==> config.mk <==
export PLATFORM = asap7
export DESIGN_NAME = pattern_sequencer
export DESIGN_NICKNAME = d
export VERILOG_FILES = /design/src/rtl/tracker_pkg.sv /design/src/rtl/pattern_sequencer_ram.sv /design/src/rtl/pattern_sequencer.sv
export SDC_FILE = /design/constraint.sdc
export NUM_CORES = 1
export LEC_CHECK = 0
export BUFFER_PORTS_ARGS = -buffer_cell BUFx2_ASAP7_75t_R
export CORE_MARGIN = 1
export CORE_UTILIZATION = 35
export CORNER = TC
export DETAILED_ROUTE_END_ITERATION = 10
export GPL_TIMING_DRIVEN = 0
export HOLD_SLACK_MARGIN = 10.0
export PLACE_DENSITY = 0.57
export SKIP_CTS_REPAIR_TIMING = 1
export SLEW_MARGIN = 20
export SYNTH_ARGS = -nofsm -noshare
export SYNTH_HDL_FRONTEND = slang
export SYNTH_SLANG_ARGS = --single-unit
==> constraint.sdc <==
# times in ps, capacitances in fF
create_clock -name clk -period 760 [get_ports clk]
set_input_delay 76 -clock clk [delete_from_list [all_inputs] [get_ports clk]]
set_output_delay 76 -clock clk [all_outputs]
set_load 0.5 [all_outputs]
==> src/rtl/tracker_pkg.sv <==
// Shared tracker types: instrument codes, note bundle and pattern row layout.
// Imported by the tracker and by pattern_sequencer.
package tracker_pkg;

    typedef enum logic [1:0] {
        INSTR_SIN    = 2'd0,
        INSTR_SQUARE = 2'd1,
        INSTR_SAW    = 2'd2,
        INSTR_RAND   = 2'd3
    } instr_e;

    typedef struct packed {
        instr_e instrument;
    } note_tp;

    typedef struct packed {
        instr_e     instrument;
        logic [3:0] speed;
    } row_tp;

    typedef enum logic {
        S_IDLE,
        S_PLAY
    } seq_state_e;

    localparam row_tp ROW_CLEAR = '{instrument: INSTR_SIN, speed: 4'd0};

endpackage

==> src/rtl/pattern_sequencer_ram.sv <==
// pattern_ram: ROWS x row_tp store, one sync write port, one comb read port.
// Read of the row being written this cycle returns the new data.
module pattern_ram
    import tracker_pkg::*;
#(
    parameter int ROWS   = 16,
    parameter int ADDR_W = $clog2(ROWS)
) (
    input  logic              clk,
    input  logic              rst,
    input  logic              wr_en,
    input  logic [ADDR_W-1:0] wr_addr,
    input  row_tp             wr_data,
    input  logic [ADDR_W-1:0] rd_addr,
    output row_tp             rd_data
);

    row_tp mem [ROWS];

    always_ff @(posedge clk) begin
        if (rst) begin
            for (int i = 0; i < ROWS; i++) begin
                mem[i] <= ROW_CLEAR;
            end
        end else if (wr_en) begin
            mem[wr_addr] <= wr_data;
        end
    end

    assign rd_data = (wr_en && wr_addr == rd_addr) ? wr_data : mem[rd_addr];

endmodule

==> src/rtl/pattern_sequencer.sv <==
// Pattern sequencer: steps through pattern_ram rows, driving note/speed.
// Define SEQ_LOOP_EN to loop back to row 0 at pattern end (else one-shot).
module pattern_sequencer
    import tracker_pkg::*;
#(
    parameter int ROWS           = 16,
    parameter int ADDR_W         = $clog2(ROWS),
    parameter int TICKS_PER_STEP = 256
) (
    input  logic              clk,
    input  logic              rst,
    input  logic              wr_en,
    input  logic [ADDR_W-1:0] wr_addr,
    input  logic [1:0]        wr_instr,
    input  logic [3:0]        wr_speed,
    input  logic [ADDR_W-1:0] last_row,
    input  logic              play,
    input  logic              stop,
    output note_tp            note,
    output logic [3:0]        speed,
    output logic [ADDR_W-1:0] row,
    output logic              row_strobe,
    output logic              playing
);

    localparam int CNT_W = $clog2(TICKS_PER_STEP);

    seq_state_e        state;
    seq_state_e        next_state;
    logic [CNT_W-1:0]  cnt;
    logic [ADDR_W-1:0] row_q;
    logic [ADDR_W-1:0] last_q;
    note_tp            note_q;
    logic [3:0]        speed_q;
    logic              strobe_q;

    logic              load;
    logic              go_idle;
    logic [ADDR_W-1:0] load_addr;
    logic              step_end;
    row_tp             wr_row;
    row_tp             rd_row;

    assign wr_row   = '{instrument: instr_e'(wr_instr), speed: wr_speed};
    assign step_end = (cnt == CNT_W'(TICKS_PER_STEP - 1));

    pattern_ram #(
        .ROWS   (ROWS),
        .ADDR_W (ADDR_W)
    ) u_ram (
        .clk     (clk),
        .rst     (rst),
        .wr_en   (wr_en),
        .wr_addr (wr_addr),
        .wr_data (wr_row),
        .rd_addr (load_addr),
        .rd_data (rd_row)
    );

    always_ff @(posedge clk) begin
        if (rst) begin
            state <= S_IDLE;
        end else begin
            state <= next_state;
        end
    end

    always_comb begin
        next_state = state;
        load       = 1'b0;
        go_idle    = 1'b0;
        load_addr  = '0;
        unique case (state)
            S_IDLE: begin
                if (play && !stop) begin
                    next_state = S_PLAY;
                    load       = 1'b1;
                end
            end
            S_PLAY: begin
                if (stop) begin
                    next_state = S_IDLE;
                    go_idle    = 1'b1;
                end else if (step_end) begin
                    if (row_q == last_q) begin
`ifdef SEQ_LOOP_EN
                        load = 1'b1;
`else
                        next_state = S_IDLE;
                        go_idle    = 1'b1;
`endif
                    end else begin
                        load      = 1'b1;
                        load_addr = row_q + 1'b1;
                    end
                end
            end
            default: next_state = S_IDLE;
        endcase
    end

    // Row/tick datapath; rows are latched so later RAM writes don't leak out.
    always_ff @(posedge clk) begin
        if (rst) begin
            cnt      <= '0;
            row_q    <= '0;
            last_q   <= '0;
            note_q   <= '{instrument: INSTR_SIN};
            speed_q  <= '0;
            strobe_q <= 1'b0;
        end else begin
            strobe_q <= load;
            if (state == S_IDLE && load) begin
                last_q <= last_row;
            end
            if (load) begin
                cnt               <= '0;
                row_q             <= load_addr;
                note_q.instrument <= rd_row.instrument;
                speed_q           <= rd_row.speed;
            end else if (go_idle) begin
                cnt      <= '0;
                row_q    <= '0;
                note_q   <= '{instrument: INSTR_SIN};
                speed_q  <= '0;
            end else if (state == S_PLAY) begin
                cnt <= cnt + 1'b1;
            end
        end
    end

    always_comb begin
        note       = note_q;
        speed      = speed_q;
        row        = row_q;
        row_strobe = strobe_q;
        playing    = (state == S_PLAY);
    end

endmodule

==> summary by stage, run 1 <==
Route
The uppermost signal routing layer after detailed routing is M7. The final routed DRC violation total is 0. The detailed router put a total of 999 µm of wire on M2.

Detailed routing placed a total of 136 µm of wire on M4. Dividing the detail-routed wire length by the instance count gives 2.586 µm. Wires add up to 2.317 mm. The via-per-instance ratio is 7.810.

The routed wire length on M3 is 1.130 mm. The remaining antenna violation count is 0. Across all layers, the routed design uses 6998 vias. The first detailed-routing pass took 4 iterations. The first routing iteration left 200 violations.

Layout
The final net count is 784. Relative to the synthesized area, the layout overhead comes to 10.95%. Once layout is done, the placed cells without fillers occupy 106.0 µm². The post-route netlist has 35.70% of its cells at a drive strength greater than 1. The number of diodes added for antenna fixing is 0. The final core utilization is 39.71%.

Worst setup path
The data required time of the worst path is 831 ps. The worst setup path is captured at a flip-flop. The arrival time at the worst endpoint is 482 ps. The worst setup path is of the reg2reg kind. The maximum fanout along the worst path is 10. The nature of the critical path startpoint is a flip-flop.

Synth
For this run, the number of Yosys warnings is 1. The number of instances in the synthesized netlist is 718. The share of flip-flops with an asynchronous set or reset after synthesis is 0%. Among all flip-flop cells after synthesis, the most frequent one is DFFHQNx1_ASAP7_75t_R. The mean post-synth cell area is 0.1330 µm². Sorting the synthesized cells by how often they occur yields 120 x DFFHQNx1_ASAP7_75t_R, 89 x OA21x2_ASAP7_75t_R, 75 x OAI21x1_ASAP7_75t_R, 63 x BUFx2_ASAP7_75t_R, 61 x OR3x1_ASAP7_75t_R. DFFHQNx1_ASAP7_75t_R is the most common cell in the netlist. The share of Yosys cell area claimed by the top area cell type is 36.64%.

In the post-synthesis netlist, the biggest area contributors are DFFHQNx1_ASAP7_75t_R 37%, OA21x2_ASAP7_75t_R 9.5%, OAI21x1_ASAP7_75t_R 9.2%. Synthesis produced a netlist with a net count of 737. The number of distinct library cell variants in the gate-level netlist after synthesis is 33.

The synthesized netlist occupies a cell area of 95.50 µm². Sequential elements use 36.64% of the synthesized area. The number of storage elements in the synthesis netlist is 120. The post-synthesis cell type with the largest combined area is DFFHQNx1_ASAP7_75t_R.

Floorplanning
The die covers 342.9 µm². 31 I/O pins were placed. From left edge to right edge, the die measures 18.52 µm. The height of the die is 18.52 µm. The starting density of the core is 35.79%. After floorplanning, the core was sized to cover 266.8 µm². The number of placement rows is 60.

Timing
Clock skew on the completed layout was measured at 5.168 ps. The number of max-slew violations in the final report is 0. Setup violations remaining at the end of the flow were counted as 0. Setup repair after global routing left no endpoint under its margin.

The clock period could shrink to 411.4 ps. The transition time of the tightest slew-check pin is 93.01 ps. The worst relative slew slack is 70.93%. The accumulated negative setup slack is 0 ps. The post-route clock period utilization is 54.13%. The number of hold violations in the final report came to 0. The maximum clock rate is 2431 MHz.

Place
Summed over all nets, the half-perimeter wirelength after detailed placement is 1.692 mm. During placement, the flow inserted port buffers numbering 28. The total placed instance area is 101.0 µm². The weighted congestion reported at the end of routability-driven placement is 0.5853.

Global route
The maximum number of pins on one net before global-route repair is 17. Global routing used 8.236% of the available tracks across all layers. The first global-routing pass estimated 3.488 mm of wire. Global routing finished with a remaining overflow of 0. The number of global-route vias before repair was 6132.

Clock tree
The cell sitting at the root of the clock tree is a BUFx4_ASAP7_75t_R. TritonCTS built the clock tree. The number of H-tree levels is 4.

The total CTS buffers is 17. Clock latency on the worst-skew pair, taken at its later pin, is 85 ps. After clock tree synthesis, the clock-pin slew on the worst setup and hold paths is 15 ps.

The deepest clock path buffer count is 2. The CTS sink count is 120.

Flow run
The number of max-cap violations is 0.

Pwr
The ratio of total power to cell area is 4132 nW/µm². Across the VDD grid, the largest voltage drop is 1947 µV. The standby leakage power is 105.3 nW.

Run status
The run finished with clean final reports.

Hold path
The classification of the worst-slack hold path is in2reg.
-- layer usage --
layer,vias to the layer above,track usage (%)
M5,3,1.854
M3,291,16.34
M1,2691,-
M4,40,2.080
M2,3971,19.77
M7,-,0.09926
M6,2,0.03621
-- final timing paths --
path | start | end | slack (ps) | depth (start not counted)
hold / removal | last_row[1] | last_q[1] | 23 | 2
setup / recovery | playing | speed[1] | 349 | 10
setup reg to reg | playing | speed[1] | 349 | 10
hold reg to reg | u_ram.mem[7][4] | u_ram.mem[7][4] | 66 | 2
-- where the power goes --
part | internal, W | leakage (nW) | switching, W
combinational | 0.0000150 | 71.9 | 0.0000245
clock | 0.000122 | 7.00 | 0.0000795
sequential | 0.000194 | 26.4 | 0.00000332
total | 0.000330 | 105 | 0.000107
-- cell families after synthesis --
group           share of synthesized area [%]
xor+xnor                                2.519
flops                                   36.64
simple gates                            15.56
compound gates                          36.84
buf+inv                                 8.443
-- placed cells by master (no fill, tap or decap), types with 18 or more instances in the layout --
| master | n |
|---|---|
| AO21x1_ASAP7_75t_R | 38 |
| DFFHQNx1_ASAP7_75t_R | 120 |
| INVx1_ASAP7_75t_R | 56 |
| BUFx2_ASAP7_75t_R | 92 |
| AND4x1_ASAP7_75t_R | 35 |
| OR3x1_ASAP7_75t_R | 61 |
| NAND2x1_ASAP7_75t_R | 18 |
| AOI21x1_ASAP7_75t_R | 18 |
| BUFx10_ASAP7_75t_R | 19 |
| OA21x2_ASAP7_75t_R | 89 |
| OAI21x1_ASAP7_75t_R | 75 |
-- worst max-delay path, stage by stage (launching register included) --
cell                  delay (ps)
DFFHQNx1_ASAP7_75t_R          70
OR5x1_ASAP7_75t_R             51
BUFx6f_ASAP7_75t_R            24
OR3x1_ASAP7_75t_R             32
BUFx6f_ASAP7_75t_R            22
OR3x1_ASAP7_75t_R             42
BUFx2_ASAP7_75t_R             43
AO21x1_ASAP7_75t_R            31
AOI221x1_ASAP7_75t_R          21
AO22x1_ASAP7_75t_R            30
OA21x2_ASAP7_75t_R            22
-- layout make-up --
type / instances / area (µm²)
Buffer: 72 / 5.613
Tap cell: 120 / 3.499
Sequential cell: 120 / 34.99
Inverter: 56 / 2.449
Timing Repair Buffer: 28 / 2.041
Clock inverter: 5 / 0.3937
Fill cell: 1327 / 160.9
Clock buffer: 25 / 4.520
Multi-Input combinational cell: 470 / 52.44
-- flip-flops by register name, indices dropped and copies added, names as in the netlist --
signal      flops
u_ram.mem      96
cnt             8
last_q          4
row             4
speed           4
note            2
playing         1
row_strobe      1
-- per-stage QoR --
| step | setup slack, ps | power [W] | hold slack, ps | cells |
|---|---|---|---|---|
| after floorplan | 384.3 | 0.0002328 | 64.91 | 718 |
| after global placement | 352.1 | 0.0002422 | 66.43 | 866 |
| after detailed placement | 350.0 | 0.0002422 | 66.71 | 866 |
| after CTS | 350.6 | 0.0004388 | 21.76 | 896 |
| after global routing | 335.2 | 0.0004470 | 18.49 | 896 |
| final | 348.6 | 0.0004378 | 23.33 | 896 |
Note: power is estimated with default switching activity, not from simulation.
==> run 2: changes to the inputs <==
Clock period 760 ps to 400 ps, I/O delays scaled along.
==> run 2 against run 1 <==
Global-route usage is the same. Sequential share of layout area shrank 0.84 points. Largest cell class unchanged. Sequential power grew 90%. Final area grew 2.7%. Wire length grew 1.1%.
==> summary by stage, run 2 (same netlist as run 1, synthesis figures left out) <==
Worst setup path
The stage delay of the slowest cell on the critical path is 68 ps (was 70 ps). The cell count of the worst reg-to-reg path is 10 (unchanged). The gate family responsible for the most delay along the worst path is simple AND/OR/NAND/NOR gates (unchanged).

The category of the worst setup path capture point is a flip-flop (unchanged). The nature of the critical path startpoint is a flip-flop (unchanged). The number of buffer and inverter stages on the critical path is 3 (unchanged). The critical path start-end classification is reg2reg (unchanged). The worst flop-to-flop path startpoint is playing (unchanged).

The cell with the biggest individual delay on the critical path was DFFHQNx1_ASAP7_75t_R (unchanged). The cell depth of the worst setup path came to 10 (unchanged). The maximum fanout along the worst path is 10 (unchanged). The arrival time at the worst endpoint is 460 ps (was 482 ps).

The data required time of the worst path was 471 ps (was 831 ps). The most numerous cell type found on the critical path is BUFx6f_ASAP7_75t_R. Sequence of cells on the critical path: OR5x1 -> BUFx6f -> OR3x1 -> BUFx6f -> OR3x1 -> BUFx6f -> AND2x4 -> AOI221x1 -> AO22x1 -> OA21x2 (was OR5x1 -> BUFx6f -> OR3x1 -> BUFx6f -> OR3x1 -> BUFx2 -> AO21x1 -> AOI221x1 -> AO22x1 -> OA21x2).

The end of the worst register-to-register path is speed[3] (was speed[1]). The register-to-register setup slack is 10 ps (was 349 ps).

Clock tree
The CTS sink count was 120 (unchanged). The deepest clock path buffer count is 2 (unchanged). The clock input transition at the sequential cells of the worst setup and hold paths came to 15 ps (about the same). The clock latency reported for the late side of the worst-skew pair is 85 ps (about the same). The number of H-tree levels was 4 (unchanged). The CTS tree is built (unchanged). The total CTS buffers is 17 (unchanged).

The library cell used as clock root buffer is BUFx4_ASAP7_75t_R (unchanged).

Global route
The sum of overflow across all layers after global routing is 0 (unchanged). The maximum number of pins on one net before global-route repair is 17 (unchanged). The number of global-route vias before repair is 6132 (unchanged).

The wire length of the first global-routing pass came to 3.488 mm (unchanged). The overall track demand over capacity in global routing is 8.236% (unchanged).

Pwr
The power spent charging and discharging nets is 0.0002049 W (was 0.0001073 W). The share of total power in combinational logic is 9.7% (was 9.0%). The ratio of total power to cell area is 7694 nW/µm² (was 4132 nW/µm²). The maximum vdd ir drop is 3700 µV (was 1947 µV). The switching fraction of total power came to 24.49% (was 24.51%). The internal cell power is 0.0006318 W (was 0.0003304 W).

The standby leakage power was 109.7 nW (was 105.3 nW). The portion of total power attributed to the clock network was 45.6% (was 46.0%). The sequential power share was 44.7% (was 45.0%).

Timing
The number of hold violations in the final report is 0 (unchanged). The maximum clock rate is 2565 MHz (was 2431 MHz). The number of endpoints failing setup at the final stage is 0 (unchanged). The worst-case clock skew was 5.381 ps (was 5.168 ps).

The post-route clock period utilization was 97.45% (was 54.13%). The worst relative slew slack is 70.17% (was 70.93%). RSZ-0062 raised after global routing: true (was false).

The number of max-slew violations in the final report is 0 (unchanged). The final worst-path setup slack came to 10.20 ps (was 348.6 ps). The transition time of the tightest slew-check pin is 95.45 ps (was 93.01 ps). The final critical path time including I/O delays and setup is 389.8 ps (was 411.4 ps).

Floorplanning
The height of the die is 18.52 µm (unchanged). The starting density of the core is 35.79% (unchanged). The die area is 342.9 µm² (unchanged). The core area came to 266.8 µm² (unchanged). The number of placement rows is 60 (unchanged). The floorplan die width is 18.52 µm (unchanged). The number of top-level design ports is 31 (unchanged).

Run status
Status: completed (unchanged).

Layout
The share of final-layout standard cells stronger than drive strength 1 is 38.79% (was 35.70%). The flip-flop count of the largest register after layout is 96 (unchanged). The register area is 35.01 µm² (was 34.99 µm²).

The final net count is 815 (was 784). Highest-count cells in the layout ignoring fill and taps: 119 x DFFHQNx1_ASAP7_75t_R, 109 x BUFx2_ASAP7_75t_R, 89 x OA21x2_ASAP7_75t_R, 75 x OAI21x1_ASAP7_75t_R, 59 x OR3x1_ASAP7_75t_R (was 120 x DFFHQNx1_ASAP7_75t_R, 92 x BUFx2_ASAP7_75t_R, 89 x OA21x2_ASAP7_75t_R, 75 x OAI21x1_ASAP7_75t_R, 61 x OR3x1_ASAP7_75t_R). Largest registers ranked by flip-flop count: u_ram.mem x96, cnt x8 (unchanged). The post-synthesis to final-layout area growth was 13.89% (was 10.95%). The cell area after layout is 108.8 µm² (was 106.0 µm²). The final cell count without fillers was 927 (was 896).

The register ranked first by flip-flop count is u_ram.mem (unchanged). The number of diodes added for antenna fixing came to 0 (unchanged). The area occupied by multi-input gates came to 52.60 µm² (was 52.44 µm²). The most common library cell in the layout ignoring fill and taps is DFFHQNx1_ASAP7_75t_R (unchanged). The final core utilization is 40.77% (was 39.71%). The count of filler cells inserted in the layout is 1336 (was 1327).

Place
The weighted congestion reported at the end of routability-driven placement is 0.5853 (unchanged). The total placed instance area is 101.0 µm² (unchanged). The total placed cells including tap cells is 866 (unchanged). The number of buffers added on ports was 28 (unchanged).

The post-DP HPWL is 1.692 mm (unchanged). The worst slack at placement is -5.870 ps (was 350.0 ps).

Route
The DRC violation total after the first TritonRoute iteration is 183 (was 200). The detailed-routing iteration count for the pre-antenna-repair pass is 4 (unchanged). The remaining antenna violation count is 0 (unchanged). The final routed DRC violation total is 0 (unchanged).

The overall via count from detail_route was 7062 (was 6998). The routed wire length per instance came to 2.528 µm (was 2.586 µm). The total wire length after detailed routing is 2.343 mm (was 2.317 mm). The via-per-instance ratio is 7.618 (was 7.810).

Hold path
The classification of the worst-slack hold path is in2reg (unchanged). The hold path depth came to 3 (was 2). The beginning of the worst hold path was wr_instr[0] (was last_row[1]). The terminating pin of the worst hold path was u_ram.mem[15][4] (was last_q[1]).

Flow run
The number of max-cap violations is 0 (unchanged).
run 2: cell types whose count changed in the layout (fill, tap and decap cells not counted), moves of 2 or more:
cell	change
BUFx2_ASAP7_75t_R	+17
BUFx3_ASAP7_75t_R	+10
BUFx4f_ASAP7_75t_R	+2
BUFx6f_ASAP7_75t_R	+2
OR3x1_ASAP7_75t_R	-2
OR3x2_ASAP7_75t_R	+2
run 2: worst max-delay path by stage:
stage / from / end
after detailed placement: row[2] / note[1]
after global routing: playing / speed[3]
final: playing / speed[3]
after global placement: playing / speed[1]
after floorplan: cnt[0] / note[0]
after CTS: playing / note[1]
run 2: metrics by stage:
| step | power, W | hold slack, ps | TNS (ps) |
|---|---|---|---|
| 2_1_floorplan | 0.0004422 | 48.20 | 0 |
| 3_3_place_gp | 0.0004600 | 66.43 | -19.14 |
| 3_5_place_dp | 0.0004601 | 66.71 | -16.45 |
| 4_1_cts | 0.0008337 | -14.24 | -30.48 |
| 5_1_grt | 0.0008550 | 10.18 | -2.393 |
| 6_report | 0.0008368 | 12.91 | 0 |
run 2: final cells by class:
class / instances / share of cell area (%)
multi-input cells: 470 / 48.36
flip-flops and latches: 120 / 32.18
plain buffers: 71 / 5.322
clock buffers: 25 / 4.155
repair buffers: 60 / 4.142
well taps: 120 / 3.217
inverters: 56 / 2.252
clock inverters: 5 / 0.3619
run 2: worst register-to-register path, stage by stage (launching register included):
cell and delay, ps:
DFFHQNx1_ASAP7_75t_R 68, OR5x1_ASAP7_75t_R 53, BUFx6f_ASAP7_75t_R 24, OR3x1_ASAP7_75t_R 32, BUFx6f_ASAP7_75t_R 22, OR3x1_ASAP7_75t_R 44, BUFx6f_ASAP7_75t_R 28, AND2x4_ASAP7_75t_R 28
AOI221x1_ASAP7_75t_R 23, AO22x1_ASAP7_75t_R 31, OA21x2_ASAP7_75t_R 22
run 2: metal layers:
| layer | wire [µm] | vias up | part of all wire [%] | global-route usage [%] |
|---|---|---|---|---|
| M6 | 0 | 0 | 0 | 0.03621 |
| M1 | - | 2753 | - | - |
| M7 | 0 | - | 0 | 0.09926 |
| M4 | 157 | 48 | 6.7 | 2.080 |
| M5 | 46 | 2 | 2.0 | 1.854 |
| M3 | 1143 | 296 | 49 | 16.34 |
| M2 | 996 | 3963 | 43 | 19.77 |
run 2: power groups by stage:
stage	sequential [W]	combinational, W	clock, W
floorplan	0.000384	0.0000582	0
global placement	0.000385	0.0000750	0
detailed placement	0.000385	0.0000751	0
CTS	0.000374	0.0000752	0.000384
global route	0.000374	0.0000846	0.000396
finish	0.000374	0.0000809	0.000382
==> run 3: changes to the inputs <==
Settings changed: PLACE_DENSITY 0.57 to 0.6.
==> run 3 against run 2 <==
Global-route usage decreased by 0.15 points. Final area increased by 0.71%. Clock skew rose by 0.18 ps. Sequential share of layout area decreased by 0.21 points. Fmax down 1.3%. Largest power group unchanged. Largest cell class unchanged. Critical endpoint unchanged.
==> summary by stage, run 3 (same netlist as run 1, synthesis figures left out) <==
Global route
The maximum number of pins on one net before global-route repair is 17 (unchanged). The number of global-route vias before repair came to 6201 (was 6132). The wire length of the first global-routing pass is 3.447 mm (was 3.488 mm).

The sum of overflow across all layers after global routing was 0 (unchanged). The overall track demand over capacity in global routing is 8.083% (was 8.236%).

Route
The via-per-instance ratio came to 7.649 (was 7.618). The final routed DRC violation total is 0 (unchanged). The total wire length after detailed routing is 2.312 mm (was 2.343 mm). The detailed-routing iteration count for the pre-antenna-repair pass is 4 (unchanged). The DRC violation total after the first TritonRoute iteration is 163 (was 183). The remaining antenna violation count was 0 (unchanged). The routed wire length per instance is 2.483 µm (was 2.528 µm). The overall via count from detail_route is 7121 (was 7062).

Floorplanning
The die area is 342.9 µm² (unchanged). The number of top-level design ports was 31 (unchanged). The height of the die is 18.52 µm (unchanged).

The floorplan die width is 18.52 µm (unchanged). The starting density of the core came to 35.79% (unchanged). The number of placement rows was 60 (unchanged). The core area is 266.8 µm² (unchanged).

Timing
The number of max-slew violations in the final report is 0 (unchanged). The transition time of the tightest slew-check pin is 93.24 ps (was 95.45 ps). The final critical path time including I/O delays and setup was 394.8 ps (was 389.8 ps). The number of endpoints failing setup at the final stage was 0 (unchanged). The post-route clock period utilization is 98.69% (was 97.45%).

The worst-case clock skew was 5.562 ps (was 5.381 ps). The number of hold violations in the final report is 0 (unchanged). The maximum clock rate is 2533 MHz (was 2565 MHz).

The accumulated negative setup slack was 0 ps (unchanged). The final hold slack is 21.26 ps (was 12.91 ps). The worst relative slew slack is 70.86% (was 70.17%).

Pwr
The ratio of total power to cell area is 7962 nW/µm² (was 7694 nW/µm²). The standby leakage power is 110.8 nW (was 109.7 nW). The maximum vdd ir drop is 3924 µV (was 3700 µV).

Place
The weighted congestion reported at the end of routability-driven placement is 0.5853 (unchanged). The post-DP HPWL is 1.653 mm (was 1.692 mm). The number of buffers added on ports was 28 (unchanged).

Flow run
The number of max-cap violations was 0 (unchanged).

Worst setup path
The stage delay of the slowest cell on the critical path was 68 ps (about the same). The cell with the most instances on the worst path is BUFx6f_ASAP7_75t_R (unchanged). The arrival time at the worst endpoint is 465 ps (was 460 ps). The cell with the biggest individual delay on the critical path is OR5x2_ASAP7_75t_R (was DFFHQNx1_ASAP7_75t_R). The number of buffer and inverter stages on the critical path is 3 (unchanged). The cell depth of the worst setup path is 10 (unchanged). The cell count of the worst reg-to-reg path was 10 (unchanged). The data required time of the worst path is 470 ps (was 471 ps).

The critical path start-end classification is reg2reg (unchanged). The gate family responsible for the most delay along the worst path was simple AND/OR/NAND/NOR gates (unchanged). The nature of the critical path startpoint is a flip-flop (unchanged).

Sequence of cells on the critical path: OR5x1 -> BUFx6f -> OR3x1 -> BUFx6f -> OA31x2 -> OR5x2 -> OR2x2 -> BUFx6f -> OAI21x1 -> OA21x2 (was OR5x1 -> BUFx6f -> OR3x1 -> BUFx6f -> OR3x1 -> BUFx6f -> AND2x4 -> AOI221x1 -> AO22x1 -> OA21x2). The category of the worst setup path capture point is a flip-flop (unchanged). The maximum fanout along the worst path came to 8 (was 10).

Clock tree
The total CTS buffers is 17 (unchanged). The clock latency reported for the late side of the worst-skew pair was 85 ps (about the same). The clock input transition at the sequential cells of the worst setup and hold paths is 15 ps (about the same). The library cell used as clock root buffer is BUFx4_ASAP7_75t_R (unchanged). The CTS sink count is 120 (unchanged). The deepest clock path buffer count was 2 (unchanged). The number of H-tree levels is 4 (unchanged). The CTS tree is built (unchanged).

Layout
The most common library cell in the layout ignoring fill and taps was DFFHQNx1_ASAP7_75t_R (unchanged). The post-synthesis to final-layout area growth is 14.70% (was 13.89%). The share of final-layout standard cells stronger than drive strength 1 came to 39.21% (was 38.79%).

Largest registers ranked by flip-flop count: u_ram.mem x96, cnt x8 (unchanged). The final net count is 817 (was 815). The register ranked first by flip-flop count is u_ram.mem (unchanged). The flip-flop count of the largest register after layout came to 96 (unchanged).

Highest-count cells in the layout ignoring fill and taps: 118 x DFFHQNx1_ASAP7_75t_R, 112 x BUFx2_ASAP7_75t_R, 89 x OA21x2_ASAP7_75t_R, 75 x OAI21x1_ASAP7_75t_R, 59 x OR3x1_ASAP7_75t_R (was 119 x DFFHQNx1_ASAP7_75t_R, 109 x BUFx2_ASAP7_75t_R, 89 x OA21x2_ASAP7_75t_R, 75 x OAI21x1_ASAP7_75t_R, 59 x OR3x1_ASAP7_75t_R). The number of diodes added for antenna fixing is 0 (unchanged).

Run status
Status: completed (unchanged).

Hold path
The classification of the worst-slack hold path is in2reg (unchanged). The hold path depth is 4 (was 3).
## run 3: final cells by class
| type | count | area [µm²] |
|---|---|---|
| flip-flops and latches | 120 | 35.02 |
| clock inverters | 10 | 0.9623 |
| repair buffers | 61 | 4.534 |
| fillers | 1277 | 157.3 |
| inverters | 56 | 2.449 |
| plain buffers | 72 | 5.934 |
| multi-input cells | 470 | 52.60 |
| clock buffers | 22 | 4.534 |
| well taps | 120 | 3.499 |
## run 3: routing by layer
metal  routed length [µm]  track usage [%]
M2                    962            19.53
M3                   1116            15.96
M4                    191            2.319
M5                     41            1.526
M6                      0                0
M7                      0          0.03309
## run 3: final timing paths
check,from,endpoint,slack (ps)
worst max-delay path,cnt[1],speed[3],5
worst min-delay path,last_row[1],last_q[1],21
worst max register to register,cnt[1],speed[3],5
worst min register to register,u_ram.mem[6][3],u_ram.mem[6][3],66
## run 3: worst register-to-register path: stages (launching register included)
cell,delay (ps)
DFFHQNx1_ASAP7_75t_R,64
OR5x1_ASAP7_75t_R,56
BUFx6f_ASAP7_75t_R,25
OR3x1_ASAP7_75t_R,33
BUFx6f_ASAP7_75t_R,23
OA31x2_ASAP7_75t_R,26
OR5x2_ASAP7_75t_R,68
OR2x2_ASAP7_75t_R,32
BUFx6f_ASAP7_75t_R,22
OAI21x1_ASAP7_75t_R,10
OA21x2_ASAP7_75t_R,23
## run 3: power breakdown
group / internal (W) / total (W) / leakage, nW / switching, W
logic: 0.0000330 / 0.0000813 / 76.3 / 0.0000483
clock network: 0.000249 / 0.000417 / 7.98 / 0.000168
registers: 0.000367 / 0.000373 / 26.5 / 0.00000600
## run 3: metrics by stage
step	utilization (%)	total power (W)	worst slack, ps	instance area (µm²)	std cells
after floorplan	-	0.0004422	24.35	95.50	718
after global placement	37.87	0.0004597	-4.765	101.0	866
after detailed placement	37.87	0.0004597	-6.192	101.0	866
after CTS	39.93	0.0008688	-9.303	106.5	898
after global routing	41.05	0.0008906	-2.841	109.5	931
final	41.05	0.0008722	5.248	109.5	931
